### config.mk
export PLATFORM = ihp-sg13g2
export DESIGN_NAME = dm_cache_ctrl
export DESIGN_NICKNAME = d
export VERILOG_FILES = /design/src/rtl/dm_cache_ctrl.sv
export SDC_FILE = /design/constraint.sdc
export NUM_CORES = 2
export LEC_CHECK = 0
export BUFFER_PORTS_ARGS = -buffer_cell sg13g2_buf_2
export CAP_MARGIN = 10
export CORE_ASPECT_RATIO = 0.6
export CORE_MARGIN = 35
export CORE_UTILIZATION = 57
export DETAILED_ROUTE_END_ITERATION = 12
export PLACE_DENSITY = 0.84
export SLEW_MARGIN = 20
export SYNTH_ARGS = -nofsm -noshare
export SYNTH_HDL_FRONTEND = slang
export SYNTH_SLANG_ARGS = --single-unit
### constraint.sdc
create_clock -name clk_i -period 2.3 [get_ports clk_i]
set_input_delay 0.115 -clock clk_i [delete_from_list [all_inputs] [get_ports clk_i]]
set_output_delay 0.115 -clock clk_i [all_outputs]
set_load 0.01 [all_outputs]
### src/rtl/dm_cache_ctrl.sv
// Direct-mapped, write-through, no-write-allocate cache controller with word-by-word refill.
// Optional hit/miss statistics counters are built when CACHE_STATS_EN is defined.
module dm_cache_ctrl #(
   parameter int ADDR_W  = 12,
   parameter int INDEX_W = 4,
   parameter int OFF_W   = 2,
   parameter int DATA_W  = 32
) (
   input  logic              clk_i,
   input  logic              rst_i,
   input  logic              cpu_req_i,
   input  logic              cpu_we_i,
   input  logic [ADDR_W-1:0] cpu_addr_i,
   input  logic [DATA_W-1:0] cpu_wdata_i,
   output logic [DATA_W-1:0] cpu_rdata_o,
   output logic              cpu_ready_o,
   output logic              mem_req_o,
   output logic              mem_we_o,
   output logic [ADDR_W-1:0] mem_addr_o,
   output logic [DATA_W-1:0] mem_wdata_o,
   input  logic [DATA_W-1:0] mem_rdata_i,
   input  logic              mem_ack_i
`ifdef CACHE_STATS_EN
   ,
   output logic [15:0]       hit_cnt_o,
   output logic [15:0]       miss_cnt_o
`endif
);

   localparam int TAG_W = ADDR_W - INDEX_W - OFF_W;
   localparam int LINES = 1 << INDEX_W;
   localparam int WORDS = 1 << OFF_W;

   typedef enum logic [1:0] {LOOKUP, REFILL, WRITE} state_t;

   state_t               state_q, state_d;
   logic [OFF_W-1:0]     cnt_q, cnt_d;
   logic [LINES-1:0]     valid_q;
   logic [TAG_W-1:0]     tag_mem_q  [LINES];
   logic [DATA_W-1:0]    data_mem_q [LINES*WORDS];
   logic [TAG_W-1:0]     rtag_q;
   logic [INDEX_W-1:0]   ridx_q;

   logic [TAG_W-1:0]     cpu_tag;
   logic [INDEX_W-1:0]   cpu_idx;
   logic [OFF_W-1:0]     cpu_off;
   logic                 hit;
   logic                 load_hit;
   logic                 refill_start;
   logic                 refill_wr;
   logic                 refill_done;
   logic                 store_wr;

   assign cpu_tag = cpu_addr_i[ADDR_W-1:INDEX_W+OFF_W];
   assign cpu_idx = cpu_addr_i[INDEX_W+OFF_W-1:OFF_W];
   assign cpu_off = cpu_addr_i[OFF_W-1:0];
   assign hit     = valid_q[cpu_idx] && (tag_mem_q[cpu_idx] == cpu_tag);

   always_comb begin
      state_d      = state_q;
      cnt_d        = cnt_q;
      cpu_ready_o  = 1'b0;
      cpu_rdata_o  = '0;
      mem_req_o    = 1'b0;
      mem_we_o     = 1'b0;
      mem_addr_o   = '0;
      mem_wdata_o  = '0;
      load_hit     = 1'b0;
      refill_start = 1'b0;
      refill_wr    = 1'b0;
      refill_done  = 1'b0;
      store_wr     = 1'b0;
      case (state_q)
         LOOKUP: begin
            if (cpu_req_i) begin
               if (cpu_we_i) begin
                  state_d = WRITE;
               end else if (hit) begin
                  load_hit    = 1'b1;
                  cpu_ready_o = 1'b1;
                  cpu_rdata_o = data_mem_q[{cpu_idx, cpu_off}];
               end else begin
                  refill_start = 1'b1;
                  cnt_d        = '0;
                  state_d      = REFILL;
               end
            end
         end
         // Refill address comes from the tag/index latched at miss entry, so a CPU
         // that drops its request mid-refill cannot redirect the remaining words.
         REFILL: begin
            mem_req_o  = 1'b1;
            mem_addr_o = {rtag_q, ridx_q, cnt_q};
            if (mem_ack_i) begin
               refill_wr = 1'b1;
               cnt_d     = cnt_q + 1'b1;
               if (cnt_q == {OFF_W{1'b1}}) begin
                  refill_done = 1'b1;
                  state_d     = LOOKUP;
               end
            end
         end
         WRITE: begin
            mem_req_o   = 1'b1;
            mem_we_o    = 1'b1;
            mem_addr_o  = cpu_addr_i;
            mem_wdata_o = cpu_wdata_i;
            if (mem_ack_i) begin
               cpu_ready_o = 1'b1;
               store_wr    = hit;
               state_d     = LOOKUP;
            end
         end
         default: state_d = LOOKUP;
      endcase
   end

   always_ff @(posedge clk_i) begin
      if (rst_i) begin
         state_q <= LOOKUP;
         cnt_q   <= '0;
         valid_q <= '0;
      end else begin
         state_q <= state_d;
         cnt_q   <= cnt_d;
         if (refill_start) begin
            valid_q[cpu_idx] <= 1'b0;
            rtag_q           <= cpu_tag;
            ridx_q           <= cpu_idx;
         end
         if (refill_done) begin
            valid_q[ridx_q]   <= 1'b1;
            tag_mem_q[ridx_q] <= rtag_q;
         end
      end
   end

   always_ff @(posedge clk_i) begin
      if (!rst_i) begin
         if (refill_wr) begin
            data_mem_q[{ridx_q, cnt_q}] <= mem_rdata_i;
         end else if (store_wr) begin
            data_mem_q[{cpu_idx, cpu_off}] <= cpu_wdata_i;
         end
      end
   end

`ifdef CACHE_STATS_EN
   logic [15:0] hit_cnt_q, miss_cnt_q;

   always_ff @(posedge clk_i) begin
      if (rst_i) begin
         hit_cnt_q  <= '0;
         miss_cnt_q <= '0;
      end else begin
         if (load_hit && (hit_cnt_q != 16'hFFFF))
            hit_cnt_q <= hit_cnt_q + 16'd1;
         if (refill_start && (miss_cnt_q != 16'hFFFF))
            miss_cnt_q <= miss_cnt_q + 16'd1;
      end
   end

   assign hit_cnt_o  = hit_cnt_q;
   assign miss_cnt_o = miss_cnt_q;
`endif

endmodule
==> impl_results.md <==
- Wl on Metal2: between 200 and 300 mm
- Total grt overflow: 0
- Vias in the first global route: roughly 72k
- Placed instance area: around 220000 um^2
- Worst vdd ir: 6.48 mV
- Remaining antenna violation count after routing: 0
- Max Clk Rate: around 380 MHz
- FP Rows: roughly 120
- Clock sinks: between 2k and 2.5k
- Root Driver: buf_16
- Well Taps: 0
- Vias per inst: approximately 7.3
- H-tree Lvls: 6
- Syn Std Cell Area: between 150000 and 200000 um^2
- Yosys cell types: 36
- WS Path Type: flip-flop to output pin
- Fin crit share: 114%
- RSZ-0062 raised after global routing: yes
- Iteration-0 DRC Markers: approximately 7.5k
- CP peak stage delay: about 0.23 ns
- Non-filler cells, final: 10.3k
- Layout area overhead: 26.9%
- Ports: 160
- CTS tree: built
- Slowest-stage cell, CP: mux4_1
- Status: complete, but fails checks
- Detail Placement HPWL: roughly 350 mm
- Ant diodes: 0
- Worst slew pin tran: 0.528 ns
- Share of cells above drive strength 1: 18.4%
- Failing checks: negative setup slack
- DIE AREA: 433000 um^2
- Critical path, cell by cell: mux4_1, mux2_1, mux2_1, xor2_1, buf_2, nor2_1, buf_2, nand3_1, buf_4, buf_8, buf_8, a21oi_1, buf_2, buf_8
- Synth Instances: 6689
- Comb power frac: 6.2%
- Yosys warning total: 1
- Commonest non-fill, non-tap cells in the layout: mux2_1 (2242), tiehi (2174), dfrbpq_1 (2168), buf_16 (799), mux4_1 (503)
- RePlAce Congestion: 0.530
- Net Sw Frac: between 10% and 20%
- Chip width: 826 um
- Drt total wl: between 500 and 600 mm
- DRC: 0
- Drt pass-1 iters: 8
- Bufs and invs on worst path: 7
- CTS Buf Count: about 350
- Startpoint Class: flip-flop
- Largest net degree at the start of global routing: 9
- # Max-Cap Violations: 0
- Die span in y: around 520 um
- Top delay family on crit path: buffers and inverters
- Final Max Tran Viols: 0
- Design area: about 250000 um^2
- Worst-Skew Late Latency: approximately 0.45 ns
- Initial Utilization: approximately 58%
- Post-Syn Area per Cell: 29.2 um^2
- Port buffer count: roughly 160
- Global-route wire length before repair: just under 700 mm
- Worst Skew: 0.0135 ns
- Routed len/inst: about 54 um
- Clock Path Buffers: 4
- PD cells: just under 400 nW/um^2
- Register area share after synthesis: ~54%
- Max-slew headroom: between 70% and 80%
- Inst Count DP: 9681
- Switching power: approximately 16 mW
- Final net count: 10.4k
- Crit. End Element: output pin
- Worst hold path type: input pin to flip-flop
- Metal4 wire length: ~52 mm
- Top_reg_cell synth: dfrbpq_1
- Setup_tns: -363.42 ns
- Metal3 Routed Length: between 200 and 250 mm
- Seq pwr share: 55.0%
- Tmin final: between 2 and 3 ns
- Overall routing resource usage: between 10 and 15%
- Flip-flop and latch count after synthesis: between 2k and 2.5k
- Pwr Total: around 98 mW
- Clk slew on worst S/H paths: 0.03 ns
- Clock share of power: between 30% and 40%
- LEAKAGE: 8580 nW
- Critical path data arrival time: 2.50 ns
- Final setup viols: ~2.1k
- Most common cell after layout, fill and taps aside: mux2_1
- Via count: between 70k and 80k
- Worst endpoint required time: roughly 2.2 ns
- Final Hold Viols: 0
- Initial antenna violation count: 0
- Core area: roughly 340000 um^2
- Final setup margin: -0.314 ns
- P_int: just over 80 mW
- CP max FO: 8
- Max-fanout violation count: 0
-- through the flow --
stage                     worst slack (ns)  hold WS, ns  utilization (%)
after floorplan                      0.299        0.244                -
after global placement              -0.653        0.298             63.9
after detailed placement            -0.657        0.305             63.9
after CTS                           -0.266      0.00396             69.5
after global routing                -0.483      0.00389             73.0
final                               -0.314        0.128             73.0
-- cell families (layout without fill, tap and decap cells) --
group / count (synthesis) / count (layout) / synth area share (%)
simple gates: 432 / 432 / 2.00
xor+xnor: 3 / 3 / 0.0223
mux: 2760 / 2760 / 30.7
flops: 2174 / 2174 / 54.5
buf+inv: 888 / 2357 / 10.4
other cells: 1 / 2174 / 0.00371
compound gates: 431 / 431 / 2.35
-- synth_stat cells (3+ instances only) --
cell         n  area (um^2)
mux4_1     503        19200
buf_1      267         1940
nand3_1     47          426
nor2b_1     19          172
buf_4       96         1390
inv_1       24          131
and2_1      51          463
o21ai_1     49          445
nor2_1      81          588
a22oi_1    326         3540
a21oi_1     36          327
a21o_1       4         50.8
buf_8      145         3420
a221oi_1    15          218
or2_1        4         36.3
nand2b_1    32          290
nor3_1      36          327
mux2_1    2257        41000
nor4_1      10          109
dfrbpq_1  2174       107000
buf_16     284        12900
nand2_1     58          421
nor3_2       3         49.0
buf_2       72          653
nand4_1     79          860
-- final timing paths --
check	from	end	slack, ns	depth (start not counted)
setup / recovery	tag_mem_q[2][5]	cpu_rdata_o[26]	-0.31	14
hold / removal	cpu_wdata_i[23]	data_mem_q[49][23]	0.13	4
setup reg to reg	tag_mem_q[2][5]	data_mem_q[16][5]	-0.31	16
hold reg to reg	data_mem_q[17][3]	data_mem_q[17][3]	0.31	1
-- power groups by stage --
| stage | logic (mW) | registers (mW) | clock network [mW] |
|---|---|---|---|
| 2_1_floorplan | 3.80 | 53.7 | 0 |
| 3_3_place_gp | 4.54 | 53.9 | 0 |
| 3_5_place_dp | 4.65 | 54.0 | 0 |
| 4_1_cts | 4.76 | 53.6 | 36.9 |
| 5_1_grt | 6.23 | 53.7 | 38.7 |
| 6_report | 6.02 | 53.7 | 37.9 |
-- layer usage --
layer   track usage, %  up-vias  part of all wire [%]
Metal5           0.293        -                  0.73
Metal4            1.21      378                   9.3
Metal3            23.8     5160                    43
Metal2            31.3    37700                    47
Metal1               -    32200                     -
-- worst min-delay path: cells and delay by family --
| family | cells | cell delay [ns] |
|---|---|---|
| buffers and inverters | 2 | 0.17 |
| muxes | 2 | 0.22 |
-- registers in the layout, summed over array words and instances (netlist names) --
register / cells
rtag_q: 6
state_q: 2
data_mem_q: 2048
cnt_q: 2
tag_mem_q: 96
ridx_q: 4
valid_q: 16
-- layout make-up --
cell class | count | area (um^2)
tie | 2174 | 15800
fill | 11000 | 91900
multi-input combinational | 3626 | 68900
clock buffer | 393 | 17800
timing repair buffer | 1939 | 39000
sequential | 2174 | 107000
clock inverter | 1 | 7.26
inverter | 24 | 131
-- timing repair --
action                     4_1_cts  5_1_grt
hold buffers                    20        1
setup endpoints to repair     1578     2089
setup buffers                   30      216
resized for setup               95      775
pin swaps                       26       23
hold endpoints to repair        21        1
Power figures use the tool's default switching activity.
